--- config.mk ---
export PLATFORM = ihp-sg13g2
export DESIGN_NAME = i2s_dac_tx
export DESIGN_NICKNAME = d
export VERILOG_FILES = /design/src/rtl/i2s_dac_tx.sv
export SDC_FILE = /design/constraint.sdc
export NUM_CORES = 1
export LEC_CHECK = 0
export BUFFER_PORTS_ARGS = -buffer_cell sg13g2_buf_2
export CORE_AREA = 25 25 204 207
export CTS_CLUSTER_SIZE = 4
export DETAILED_ROUTE_END_ITERATION = 7
export DIE_AREA = 0 0 229 232
export PLACE_DENSITY = 0.58
export SLEW_MARGIN = 10
export SYNTH_ARGS = -nofsm -noshare
export SYNTH_HDL_FRONTEND = slang
export SYNTH_SLANG_ARGS = --single-unit
--- constraint.sdc ---
create_clock -name clk -period 2.3 [get_ports clk]
set_clock_uncertainty 0.1 [all_clocks]
set_input_delay 0.115 -clock clk [delete_from_list [all_inputs] [get_ports clk]]
set_output_delay 0.115 -clock clk [all_outputs]
set_load 0.01 [all_outputs]
--- src/rtl/i2s_dac_tx.sv ---
// i2s_dac_tx: FIFO-fed 18-bit I2S transmitter; define I2S_DAC_TX_STEREO_EN for an independent right channel
module i2s_dac_tx #(
  parameter int CLK_DIV_HALF      = 20,
  parameter int FRAMES_PER_SAMPLE = 8,
  parameter int FIFO_DEPTH        = 4
) (
  input  logic        clk,
  input  logic        RST,
  input  logic [17:0] i_data0,
  input  logic [17:0] i_data1,
  input  logic        i_vld,
  output logic        o_rdy,
  output logic        o_bclk,
  output logic        o_ws,
  output logic        o_sdata,
  output logic        o_frame,
  output logic        o_underrun
);
`ifdef I2S_DAC_TX_STEREO_EN
  localparam int W = 36;
`else
  localparam int W = 18;
`endif
  localparam int DW = CLK_DIV_HALF > 1 ? $clog2(CLK_DIV_HALF) : 1;
  localparam int FW = FRAMES_PER_SAMPLE > 1 ? $clog2(FRAMES_PER_SAMPLE) : 1;
  localparam int AW = FIFO_DEPTH > 1 ? $clog2(FIFO_DEPTH) : 1;
  localparam int CW = AW + 1;
  logic [W-1:0]  mem_q [FIFO_DEPTH];
  logic [W-1:0]  wdata, head, held_q, held_d;
  logic [AW-1:0] wr_q, wr_d, rd_q, rd_d;
  logic [CW-1:0] cnt_q, cnt_d;
  logic [DW-1:0] div_q, div_d;
  logic [FW-1:0] fcnt_q, fcnt_d;
  logic [4:0]    bit_q, bit_d;
  logic [17:0]   left_q, left_d, right_q, right_d, ld_r;
  logic bclk_q, bclk_d, ws_q, ws_d, sd_q, sd_d, frame_q, frame_d, und_q, und_d;
  logic tc, fall, fstart, pop, popok, push, act;
`ifdef I2S_DAC_TX_STEREO_EN
  assign wdata = {i_data1, i_data0};
  assign ld_r  = held_d[35:18];
`else
  logic unused_d1;
  assign unused_d1 = ^i_data1;
  assign wdata = i_data0;
  assign ld_r  = held_d[17:0];
`endif
  assign o_rdy      = cnt_q < CW'(FIFO_DEPTH);
  assign o_bclk     = bclk_q;
  assign o_ws       = ws_q;
  assign o_sdata    = sd_q;
  assign o_frame    = frame_q;
  assign o_underrun = und_q;
  // bit clock, slot sequencing, FIFO bookkeeping and serializer next state
  always_comb begin
    tc      = div_q == DW'(CLK_DIV_HALF - 1);
    fall    = tc && bclk_q;
    fstart  = fall && bit_q == 5'd31 && ws_q;
    pop     = fstart && fcnt_q == '0;
    popok   = pop && cnt_q != '0;
    push    = i_vld && o_rdy;
    head    = mem_q[rd_q];
    div_d   = tc ? '0 : div_q + DW'(1);
    bclk_d  = bclk_q ^ tc;
    bit_d   = fall ? bit_q + 5'd1 : bit_q;
    ws_d    = ws_q ^ (fall && bit_q == 5'd31);
    fcnt_d  = !fstart ? fcnt_q : fcnt_q == FW'(FRAMES_PER_SAMPLE - 1) ? '0 : fcnt_q + FW'(1);
    held_d  = popok ? head : held_q;
    und_d   = und_q || (pop && cnt_q == '0);
    rd_d    = rd_q + AW'(popok);
    wr_d    = wr_q + AW'(push);
    cnt_d   = cnt_q + CW'(push) - CW'(popok);
    act     = bit_d >= 5'd1 && bit_d <= 5'd18;
    left_d  = fstart ? held_d[17:0] : (fall && !ws_d && act) ? {left_q[16:0], 1'b0} : left_q;
    right_d = fstart ? ld_r : (fall && ws_d && act) ? {right_q[16:0], 1'b0} : right_q;
    sd_d    = fall ? act && (ws_d ? right_q[17] : left_q[17]) : sd_q;
    frame_d = fstart;
  end
  // FIFO storage needs no reset; emptiness is tracked by the pointers
  always_ff @(posedge clk) if (push) mem_q[wr_q] <= wdata;
  // state registers, all cleared immediately by RST
  always_ff @(posedge clk or posedge RST) begin
    if (RST) begin
      div_q   <= '0;
      bclk_q  <= 1'b0;
      bit_q   <= '0;
      ws_q    <= 1'b0;
      fcnt_q  <= '0;
      held_q  <= '0;
      und_q   <= 1'b0;
      rd_q    <= '0;
      wr_q    <= '0;
      cnt_q   <= '0;
      left_q  <= '0;
      right_q <= '0;
      sd_q    <= 1'b0;
      frame_q <= 1'b0;
    end else begin
      div_q   <= div_d;
      bclk_q  <= bclk_d;
      bit_q   <= bit_d;
      ws_q    <= ws_d;
      fcnt_q  <= fcnt_d;
      held_q  <= held_d;
      und_q   <= und_d;
      rd_q    <= rd_d;
      wr_q    <= wr_d;
      cnt_q   <= cnt_d;
      left_q  <= left_d;
      right_q <= right_d;
      sd_q    <= sd_d;
      frame_q <= frame_d;
    end
  end
endmodule
# Word level (Yosys, flattened, before mapping)
# Memories as Yosys holds them, arrays and structs flattened.
# Index checks and enable logic that the tools add are counted.
[word_totals]
register_bits = 79
mem_count = 1
mem_bits_rw = 72
[memory_table]
columns = ["memory", "words", "word_bits", "rd", "rd_ports_with_merged_regs", "wr", "line", "text"]
rows = [
  ["mem_q", 4, 18, 1, 0, 1, "28", "logic [W-1:0] mem_q [FIFO_DEPTH];"],
]
[op_classes]
bitwise_logic = 2
n_reduce_logical = 20
add_sub_neg = 7
n_eq_ne = 3
order_cmp = 3
muxes = 11
[op_table]
columns = ["op", "count"]
rows = [
  ["$mux W18", 5],
  ["$logic_and A1 B1 Y1", 13],
  ["$add A5 B1 Y5 const B", 2],
  ["$eq A5 B5 Y1 const B", 2],
  ["$mux W5", 2],
  ["$logic_not A3 Y1", 2],
  ["$ge A5 B1 Y1 const B", 1],
  ["$le A5 B5 Y1 const B", 1],
  ["$add A2 B1 Y2", 2],
  ["$reduce_bool A2 Y1", 2],
  ["$add A3 B1 Y3", 1],
  ["$add A3 B1 Y3 const B", 1],
  ["$eq A3 B3 Y1 const B", 1],
  ["$lt A3 B3 Y1 const B", 1],
  ["$mux W1", 3],
  ["$mux W3", 1],
  ["$reduce_bool A3 Y1", 1],
  ["$sub A3 B1 Y3", 1],
  ["$xor A1 B1 Y1", 2],
  ["$logic_not A1 Y1", 1],
  ["$logic_or A1 B1 Y1", 1],
]

# Logic depth before layout (Yosys ltp)
# Gate-level depths: netlist of the first run.
[depth]
depth_word = 9
depth_mapped = 9
ltp_nobuf = 6

# Worst setup path after synthesis of the first run
# OpenSTA, ideal clock, no wires.
[synth_timing]
kind = "reg-to-reg"
start = "reg div_q[0]"
end = "reg right_q[9]"
path_buffers = 3
setup_time_ns = 0.122
slack_ns = 0.897
required_time_ns = 2.078
arrival_ns = 1.181
stages_incl_launch_ff = 9
path_cell_list = "dfrbpq_1 > nand3b_1 > buf_4 > or3_1 > buf_2 > nor3_2 > buf_8 > mux2_1 > mux2_1"
[synth_via]
elab_chain_cells = 8
[synth_lines]
columns = ["item", "line", "text"]
rows = [
  ["start, declared", "32", "logic [DW-1:0] div_q, div_d;"],
  ["start signal, assigned", "98", "div_q <= div_d;"],
  ["$eq A5 B5 Y1 *", "55", "tc = div_q == DW'(CLK_DIV_HALF - 1);"],
  ["$logic_and A1 B1 Y1 *", "56", "fall = tc && bclk_q;"],
  ["parallel branches: the longest is 6 deep, another holds $ge A5 B1 Y1", "n/a", ""],
  ["end signal, assigned", "109", "right_q <= right_d;"],
  ["end, declared", "35", "logic [17:0] left_q, left_d, right_q, right_d, ld_r;"],
]
# Every way passes the cells marked *.
# A chain may end at the register's enable or synchronous reset.

# Final worst setup path of the first run
[layout_timing]
start = "reg div_q[0]"
end = "reg right_q[2]"
# The elaborated chain is that of the path after synthesis.

==> out/metrics.yaml, run 1 <==
outcome:
  outcome: "complete, but fails checks"
  violations: "fanout limit"
global_routing:
  grt_max_degree: 17
  antenna_found_initial: 0
  grt_usage: 0.0510
  grt_pass1_wl_mm: 31.7
  grt_pass1_vias: 4775
  grt_remaining_overflow: 0
critical_path:
  start_kind: "register"
  critPathKind: "reg2reg"
  crit_fanout: 7
  rrSetupSlack_ns: 0.40
  arrival_ns: 2.05
  required_ns: 2.45
  regToRegStartpoint: "div_q[0]$_DFF_PP0_"
  regToRegEndpoint: "right_q[2]$_DFFE_PP0P_"
  reg2reg_depth: 7
  end_kind: "register"
sta:
  fin_ws_ns: 0.404
  fin_crit_sh: 0.825
  relSlewSlack: 0.812
  worst_slew_pin_slew_ns: 0.471
  fmax_mhz: 527
  hold_slack_ns: 0.0361
  setup_tns_ns: 0
  setup_viol: 0
  period_needed_ns: 1.90
  drv_fanout: 1
  rsz0062_at_grt: "no"
  hold_viol: 0
  finalMaxSlewViolations: 0
route:
  metal3_length_mm: 8.79
  wl_per_cell_um: 27.3
  num_vias: 4211
  metal2_length_mm: 10.4
  drt_iter0_markers: 193
  wl_mm: 19.3
  wl_metal4_um: 136
  final_antenna_net_count: 0
  drc: 0
  vias_per_cell: 5.96
  firstDrtPassIters: 4
floorplan:
  core.rowCount: 47
  die_area_sq_um: 53100
  design.core.area_sq_um: 31700
  die_y_um: 232
  num_io_pins: 45
  start_util: 0.396
  taps: 0
  die_w_um: 229
cells_and_area:
  finalNetCount: 739
  drive_gt1_frac: 0.130
  utilization: 0.478
  n_fill_cell: 1754
  diodes: 0
  syn2layout_area_growth_pct: 20.5
synth:
  syn_inst: 514
  synth_top_area_frac: 0.588
  synth_cell_types: 33
  yosysMostFrequentCell: "dfrbpq_1"
  synth-seq-cells: 151
  ys_seq_area_frac: 0.588
  yosysWarnings: 1
  synth_flop_cell: "dfrbpq_1"
  ys_top_cells_by_count: "dfrbpq_1 (151), mux2_1 (128), nand3_1 (55), nand2_1 (42), mux4_1 (18)"
  synth_top_cell_by_area: "dfrbpq_1"
  synth_area_leaders: "dfrbpq_1 (59%), mux2_1 (18%), mux4_1 (5.5%)"
  syn_area_per_cell_sq_um: 24.5
  synth_area_sq_um: 12600
cts:
  post-cts-setup-buffers: 0
  clkTransAtPathRegs_ns: 0.03
  cts_root_buffer: "buf_8"
  cts_tree: "done"
  htree_num_levels: 5
  clock_path_buffers: 3
  clock_sinks: 151
  insertion_delay_ns: 0.37
  cts_buffers: 49
power:
  vdd_drop_max_mv: 3.54
  power.density_nw_per_um2: 441
  finalPower_w: 0.00668
  leakagePower_nw: 1150
hold_path:
  hp-class: "in2async"
placed_design:
  port_buffers: 26
  gp_congestion: 0.487
  dp_hpwl_mm: 14.2
  pre_cts_ws_ns: 0.391
flow_run:
  drv_cap: 0
[cells in the final DEF, fill, tap and decap left out, drive strengths merged, types with 6 or more instances in the layout]
| master | n |
|---|---|
| dfrbpq | 151 |
| tiehi | 72 |
| xnor2 | 14 |
| buf | 128 |
| mux4 | 18 |
| nor3 | 9 |
| dlygate4sd3 | 19 |
| nand3 | 55 |
| o21ai | 6 |
| nand2 | 48 |
| inv | 24 |
| mux2 | 128 |
[through the flow]
| stage | instance area, sq um | instances |
|---|---|---|
| after CTS | 15100 | 707 |
| after detailed placement | 13300 | 630 |
| after global routing | 15100 | 707 |
| after floorplan | 13100 | 585 |
| final | 15100 | 707 |
| after global placement | 13300 | 630 |
[state kept, by name, summed over array words and instances, names as in the netlist, 2 cells and up]
| signal | count |
|---|---|
| div_q | 5 |
| left_q | 18 |
| fcnt_q | 3 |
| held_q | 18 |
| wr_q | 2 |
| bit_q | 5 |
| mem_q | 72 |
| right_q | 18 |
| cnt_q | 3 |
| rd_q | 2 |
[layout make-up]
cell class	instances	area [sq um]	share of cell area
flip-flops and latches	151	7400	0.488
multi-input cells	313	4640	0.306
clock buffers	49	1500	0.0993
repair buffers	98	943	0.0623
tie cells	72	523	0.0345
inverters	15	94.3	0.00623
clock inverters	9	49.0	0.00323
[worst max path at each step]
stage | startpoint | end | slack [ns] | depth (start not counted)
floorplan | RST | bit_q[0]$_DFF_PP0_ | 0.51 | 1
global placement | div_q[0]$_DFF_PP0_ | right_q[1]$_DFFE_PP0P_ | 0.43 | 8
detailed placement | div_q[0]$_DFF_PP0_ | left_q[4]$_DFFE_PP0P_ | 0.39 | 8
CTS | div_q[0]$_DFF_PP0_ | right_q[1]$_DFFE_PP0P_ | 0.38 | 8
global route | div_q[0]$_DFF_PP0_ | left_q[4]$_DFFE_PP0P_ | 0.22 | 8
finish | div_q[0]$_DFF_PP0_ | right_q[2]$_DFFE_PP0P_ | 0.40 | 7
[kinds of logic after synthesis]
group,Yosys count,share of synthesized area
other,1,0.000577
multiplexers,146,0.239
AND/OR/NAND/NOR,132,0.0947
buffers and inverters,49,0.0423
flip-flops,151,0.588
AO/OA/AOI/OAI,17,0.0141
XOR/XNOR,18,0.0208
[critical path, cell delays in order (launching register included)]
cell and delay [ns]:
dfrbpq_1 0.22, nand3b_1 0.23, nor4_2 0.31, nand3_1 0.31
buf_1 0.20, buf_1 0.14, buf_1 0.13, mux2_1 0.14
[power breakdown]
group / internal, W / switching, W
sequential: 0.00358 / 0.0000118
clock: 0.00207 / 0.000891
combinational: 0.0000636 / 0.0000617
total: 0.00571 / 0.000964
[metal layers]
metal   up-vias  GRT usage  share of wire
Metal5        -          0              0
Metal4        0          0         0.0071
Metal3       24     0.0850           0.46
Metal2     1917      0.122           0.54
Metal1     2270          -              -
[what timing repair did]
item | CTS | global route
endpoints found under the hold margin | 76 | 0
hold buffers | 19 | 0
resized for setup | 0 | 0
No activity file was read; power rests on OpenSTA's default activity.
==> inputs of run 2 (changes only) <==
- ABC_AREA: unset -> 1
- CORE_AREA: 25 25 204 207 -> 25 25 206 209
- DIE_AREA: 0 0 229 232 -> 0 0 231 234
- PLACE_DENSITY: 0.58 -> 0.57
- clock period: 2.3 -> 2 ns (I/O delays scaled with it)
==> out/metrics.yaml, run 2 <==
placed_design:
  pre_cts_ws_ns: 0.119
  port_buffers: 26
  gp_congestion: 0.455
  dp_hpwl_mm: 15.8
cts:
  htree_num_levels: 5
  clkTransAtPathRegs_ns: 0.03
  clock_path_buffers: 3
  cts_root_buffer: "buf_8"
  insertion_delay_ns: 0.37
  clock_sinks: 151
  cts_buffers: 49
  cts_tree: "done"
critical_path:
  reg2reg_depth: 16
  required_ns: 2.15
  crit_fanout: 6
  regToRegStartpoint: "div_q[3]$_DFF_PP0_"
  arrival_ns: 2.01
  rrSetupSlack_ns: 0.14
  end_kind: "register"
  start_kind: "register"
  critPathKind: "reg2reg"
  regToRegEndpoint: "right_q[16]$_DFFE_PP0P_"
power:
  clkPwrFrac: 0.359
  switchingPower_w: 0.00174
  internal-power_w: 0.00788
  power.density_nw_per_um2: 603
  comb_power_share: 0.087
  vdd_drop_max_mv: 35.5
  seqPwrFrac: 0.554
  leakagePower_nw: 1150
  netSwitchingFraction: 0.181
cells_and_area:
  n_fill_cell: 1911
  final_common_cell: "nand2_1"
  multiInputGateArea_sq_um: 4680
  final_cell_mix: "nand2_1 (174), dfrbpq_1 (147), buf_1 (87)"
  diodes: 0
  largest_reg_flops: 72
  regMostFlops: "mem_q"
  syn2layout_area_growth_pct: 24.0
  seq_area_sq_um: 7400
  finalNetCount: 1037
  drive_gt1_frac: 0.131
route:
  drc: 0
  wl_per_cell_um: 21.8
  vias_per_cell: 5.40
  final_antenna_net_count: 0
  firstDrtPassIters: 4
  wl_mm: 22.0
  drt_iter0_markers: 204
  num_vias: 5422
global_routing:
  grt_pass1_wl_mm: 35.6
  grt_remaining_overflow: 0
  grt_pass1_vias: 5817
  grt_usage: 0.0554
  grt_max_degree: 17
  antenna_found_initial: 0
floorplan:
  design.core.area_sq_um: 32700
  die_area_sq_um: 54100
  taps: 0
  start_util: 0.393
  die_y_um: 234
  num_io_pins: 45
  core.rowCount: 48
  die_w_um: 231
synth:
  syn_inst: 771
  syn_area_per_cell_sq_um: 16.7
  synth_top_cell_by_area: "dfrbpq_1"
  synth_area_leaders: "dfrbpq_1 (58%), nand2_1 (9.8%), o21ai_1 (5.8%)"
  synth_flop_cell: "dfrbpq_1"
  synth_area_sq_um: 12900
  ys_seq_area_frac: 0.575
  yosysMostFrequentCell: "nand2_1"
  synth_top_area_frac: 0.575
  yosysWarnings: 1
  synth-seq-cells: 151
  synth_cell_types: 30
  ys_top_cells_by_count: "nand2_1 (174), dfrbpq_1 (151), o21ai_1 (82), nand3_1 (69), inv_1 (52)"
flow_run:
  drv_cap: 0
sta:
  fin_crit_sh: 0.928
  worst_slew_pin_slew_ns: 0.283
  drv_fanout: 1
  hold_viol: 0
  fin_ws_ns: 0.143
  setup_viol: 0
  period_needed_ns: 1.86
  finalMaxSlewViolations: 0
  relSlewSlack: 0.887
  hold_slack_ns: 0.157
  fmax_mhz: 539
hold_path:
  hp-class: "in2async"
outcome:
  violations: "fanout limit"
  outcome: "complete, but fails checks"
run 2: final cells by class:
class,count,area share
Sequential cell,151,0.464
Multi-Input combinational cell,520,0.294
Clock buffer,49,0.0944
Timing Repair Buffer,149,0.0921
Tie cell,72,0.0328
Inverter,55,0.0193
Clock inverter,9,0.00307
run 2: routing by layer:
metal,track usage,routed length (um),up-vias
Metal1,-,-,3024
Metal2,0.129,11700,2364
Metal3,0.0958,10100,34
Metal4,0,210,0
Metal5,0,0,-
run 2: how the worst max path moves through the flow:
stage / from / endpoint / slack, ns
6_report: div_q[3]$_DFF_PP0_ / right_q[16]$_DFFE_PP0P_ / 0.14
5_1_grt: div_q[3]$_DFF_PP0_ / right_q[8]$_DFFE_PP0P_ / -0.01
4_1_cts: div_q[0]$_DFF_PP0_ / left_q[2]$_DFFE_PP0P_ / 0.09
3_5_place_dp: div_q[0]$_DFF_PP0_ / right_q[13]$_DFFE_PP0P_ / 0.12
3_3_place_gp: div_q[0]$_DFF_PP0_ / left_q[2]$_DFFE_PP0P_ / 0.12
2_1_floorplan: RST / bit_q[0]$_DFF_PP0_ / 0.22
run 2: metrics by stage:
| stage | total power, W | setup TNS, ns | utilization | instance area, sq um | cells |
|---|---|---|---|---|---|
| 5_1_grt | 0.0100 | -0.0600 | 0.487 | 15900 | 1005 |
| 6_report | 0.00962 | 0 | 0.487 | 15900 | 1005 |
| 4_1_cts | 0.00966 | 0 | 0.479 | 15700 | 990 |
| 2_1_floorplan | 0.00593 | 0 | - | 13400 | 842 |
| 3_3_place_gp | 0.00616 | 0 | 0.422 | 13800 | 913 |
| 3_5_place_dp | 0.00619 | 0 | 0.422 | 13800 | 913 |
run 2: critical path: stages (launching register included):
cell	delay [ns]
dfrbpq_2	0.19
inv_4	0.03
nand2_2	0.04
nor2_2	0.06
nand4_1	0.17
buf_2	0.14
inv_1	0.03
nand3_1	0.09
nor2_1	0.09
xor2_1	0.15
nand3_1	0.11
nand2_2	0.10
nand2_2	0.11
buf_1	0.15
nor2b_1	0.08
nor2_1	0.05
nand2_1	0.04
run 2: timing repair:
item                       CTS  global route
hold buffers                19             0
hold endpoints to repair    74             0
setup buffers                0            16
setup endpoints to repair    0            35
resized for setup            0            21
run 2: power by group through the flow:
stage	sequential [W]	clock [W]	combinational [W]
5_1_grt	0.00539	0.00363	0.000973
6_report	0.00533	0.00345	0.000838
3_3_place_gp	0.00536	0	0.000794
4_1_cts	0.00534	0.00348	0.000847
2_1_floorplan	0.00530	0	0.000629
3_5_place_dp	0.00537	0	0.000818
run 2: cells by family (layout without fill, tap and decap cells):
logic type | after synthesis | after routing | share of synthesized area
compound gates | 161 | 161 | 0.123
xor+xnor | 14 | 14 | 0.0158
buf+inv | 99 | 262 | 0.0604
flops | 151 | 151 | 0.575
other cells | 1 | 72 | 0.000564
simple gates | 345 | 345 | 0.225
==> inputs of run 3 (changes only) <==
- clock period: 2 -> 2.2 ns (I/O delays scaled with it)
==> out/metrics.yaml, run 3 (synthesized netlist as in run 2, its figures left out) <==
power:
  seqPwrFrac: 0.556
  internal-power_w: 0.00716
  finalPower_w: 0.00872
  switchingPower_w: 0.00156
  netSwitchingFraction: 0.179
  comb_power_share: 0.087
  vdd_drop_max_mv: 8.94
  clkPwrFrac: 0.357
  leakagePower_nw: 1150
  power.density_nw_per_um2: 556
route:
  wl_mm: 21.8
  wl_per_cell_um: 22.0
  drc: 0
  num_vias: 5359
  wl_metal4_um: 69
  firstDrtPassIters: 4
  metal2_length_mm: 11.4
  metal3_length_mm: 10.4
  vias_per_cell: 5.41
  drt_iter0_markers: 168
  final_antenna_net_count: 0
flow_run:
  drv_cap: 0
cells_and_area:
  largest_reg_flops: 72
  regMostFlops: "mem_q"
  design_area_sq_um: 15700
  final_common_cell: "nand2_1"
  finalNetCount: 1022
  final_cell_mix: "nand2_1 (174), dfrbpq_1 (151), o21ai_1 (82)"
  diodes: 0
  syn2layout_area_growth_pct: 22.1
  drive_gt1_frac: 0.119
  n_fill_cell: 1958
sta:
  drv_fanout: 1
  rsz0062_at_grt: "yes"
  setup_viol: 0
  relSlewSlack: 0.895
  fin_crit_sh: 0.906
  hold_viol: 0
  setup_tns_ns: 0
  fin_ws_ns: 0.207
  finalMaxSlewViolations: 0
  fmax_mhz: 502
  period_needed_ns: 1.99
  worst_slew_pin_slew_ns: 0.263
global_routing:
  grt_remaining_overflow: 0
  grt_usage: 0.0555
  antenna_found_initial: 0
  grt_max_degree: 17
  grt_pass1_wl_mm: 35.9
  grt_pass1_vias: 5936
critical_path:
  start_kind: "register"
  required_ns: 2.35
  crit_fanout: 8
  end_kind: "register"
  arrival_ns: 2.14
  reg2reg_depth: 12
  critPathKind: "reg2reg"
cts:
  cts_tree: "done"
  htree_num_levels: 5
  clkTransAtPathRegs_ns: 0.03
  clock_sinks: 151
  clock_path_buffers: 3
  insertion_delay_ns: 0.37
  cts_root_buffer: "buf_8"
  cts_buffers: 49
outcome:
  violations: "fanout limit"
  outcome: "complete, but fails checks"
hold_path:
  hp-class: "in2async"
floorplan:
  design.core.area_sq_um: 32700
  core.rowCount: 48
  taps: 0
  start_util: 0.393
  die_area_sq_um: 54100
  die_w_um: 231
  die_y_um: 234
  num_io_pins: 45
placed_design:
  pre_cts_ws_ns: 0.181
  port_buffers: 26
  dpl_cell_area_sq_um: 13700
  gp_congestion: 0.455
  dp_hpwl_mm: 15.8
run 3: cell count changes in the layout (fill, tap and decap cells not counted), sizes merged:
cell / change
buf: -15
run 3: stage by stage:
step	std cells	hold WS [ns]	utilization
after CTS	984	0.0612	0.477
after floorplan	842	0.159	-
after detailed placement	907	0.172	0.420
after global routing	990	0.109	0.479
final	990	0.0569	0.479
after global placement	907	0.168	0.420
run 3: power by group through the flow:
| stage | combinational, W | clock [W] | sequential [W] |
|---|---|---|---|
| 6_report | 0.000759 | 0.00312 | 0.00485 |
| 5_1_grt | 0.000882 | 0.00331 | 0.00490 |
| 4_1_cts | 0.000768 | 0.00316 | 0.00485 |
| 3_5_place_dp | 0.000744 | 0 | 0.00488 |
| 3_3_place_gp | 0.000722 | 0 | 0.00487 |
| 2_1_floorplan | 0.000572 | 0 | 0.00482 |
run 3: final timing paths:
kind / slack [ns] / from / to
worst max-delay path: 0.21 / div_q[0]$_DFF_PP0_ / right_q[1]$_DFFE_PP0P_
worst min-delay path: 0.06 / RST / left_q[3]$_DFFE_PP0P_
worst max register to register: 0.21 / div_q[0]$_DFF_PP0_ / right_q[1]$_DFFE_PP0P_
worst min register to register: 0.18 / fcnt_q[2]$_DFFE_PP0P_ / fcnt_q[2]$_DFFE_PP0P_
max in group asynchronous: 1.41 / RST / held_q[7]$_DFF_PP0_
min in group clk: 0.18 / fcnt_q[2]$_DFFE_PP0P_ / fcnt_q[2]$_DFFE_PP0P_
run 3: timing repair:
| action | 4_1_cts | 5_1_grt |
|---|---|---|
| hold buffers | 19 | 0 |
| endpoints found under the hold margin | 74 | 0 |
| setup buffers | 0 | 6 |
| setup endpoints to repair | 0 | 24 |
| gates resized for setup | 0 | 6 |
run 3: cell type report:
| cell class | count | area (sq um) | share of cell area |
|---|---|---|---|
| inverter | 55 | 308 | 0.0197 |
| tie | 72 | 523 | 0.0333 |
| clock inverter | 9 | 49.0 | 0.00312 |
| multi-input combinational | 520 | 4680 | 0.298 |
| timing repair buffer | 134 | 1240 | 0.0788 |
| clock buffer | 49 | 1500 | 0.0958 |
| sequential | 151 | 7400 | 0.471 |
run 3: metal layers:
| layer | global-route usage | vias up | part of all wire |
|---|---|---|---|
| Metal1 | - | 2998 | - |
| Metal2 | 0.130 | 2344 | 0.52 |
| Metal3 | 0.0954 | 17 | 0.47 |
| Metal4 | 0 | 0 | 0.0032 |
| Metal5 | 0 | - | 0 |
run 3: worst max-delay path, stage by stage (launching register included):
cell and delay [ns]:
dfrbpq_1 0.22, nand2_2 0.07, nor2_2 0.11, nand4_1 0.17, nor3_2 0.14, nand4_1 0.12, buf_1 0.21, buf_1 0.19
buf_1 0.16, buf_1 0.16, nand2_1 0.07, nand2b_1 0.08, nand3_1 0.06
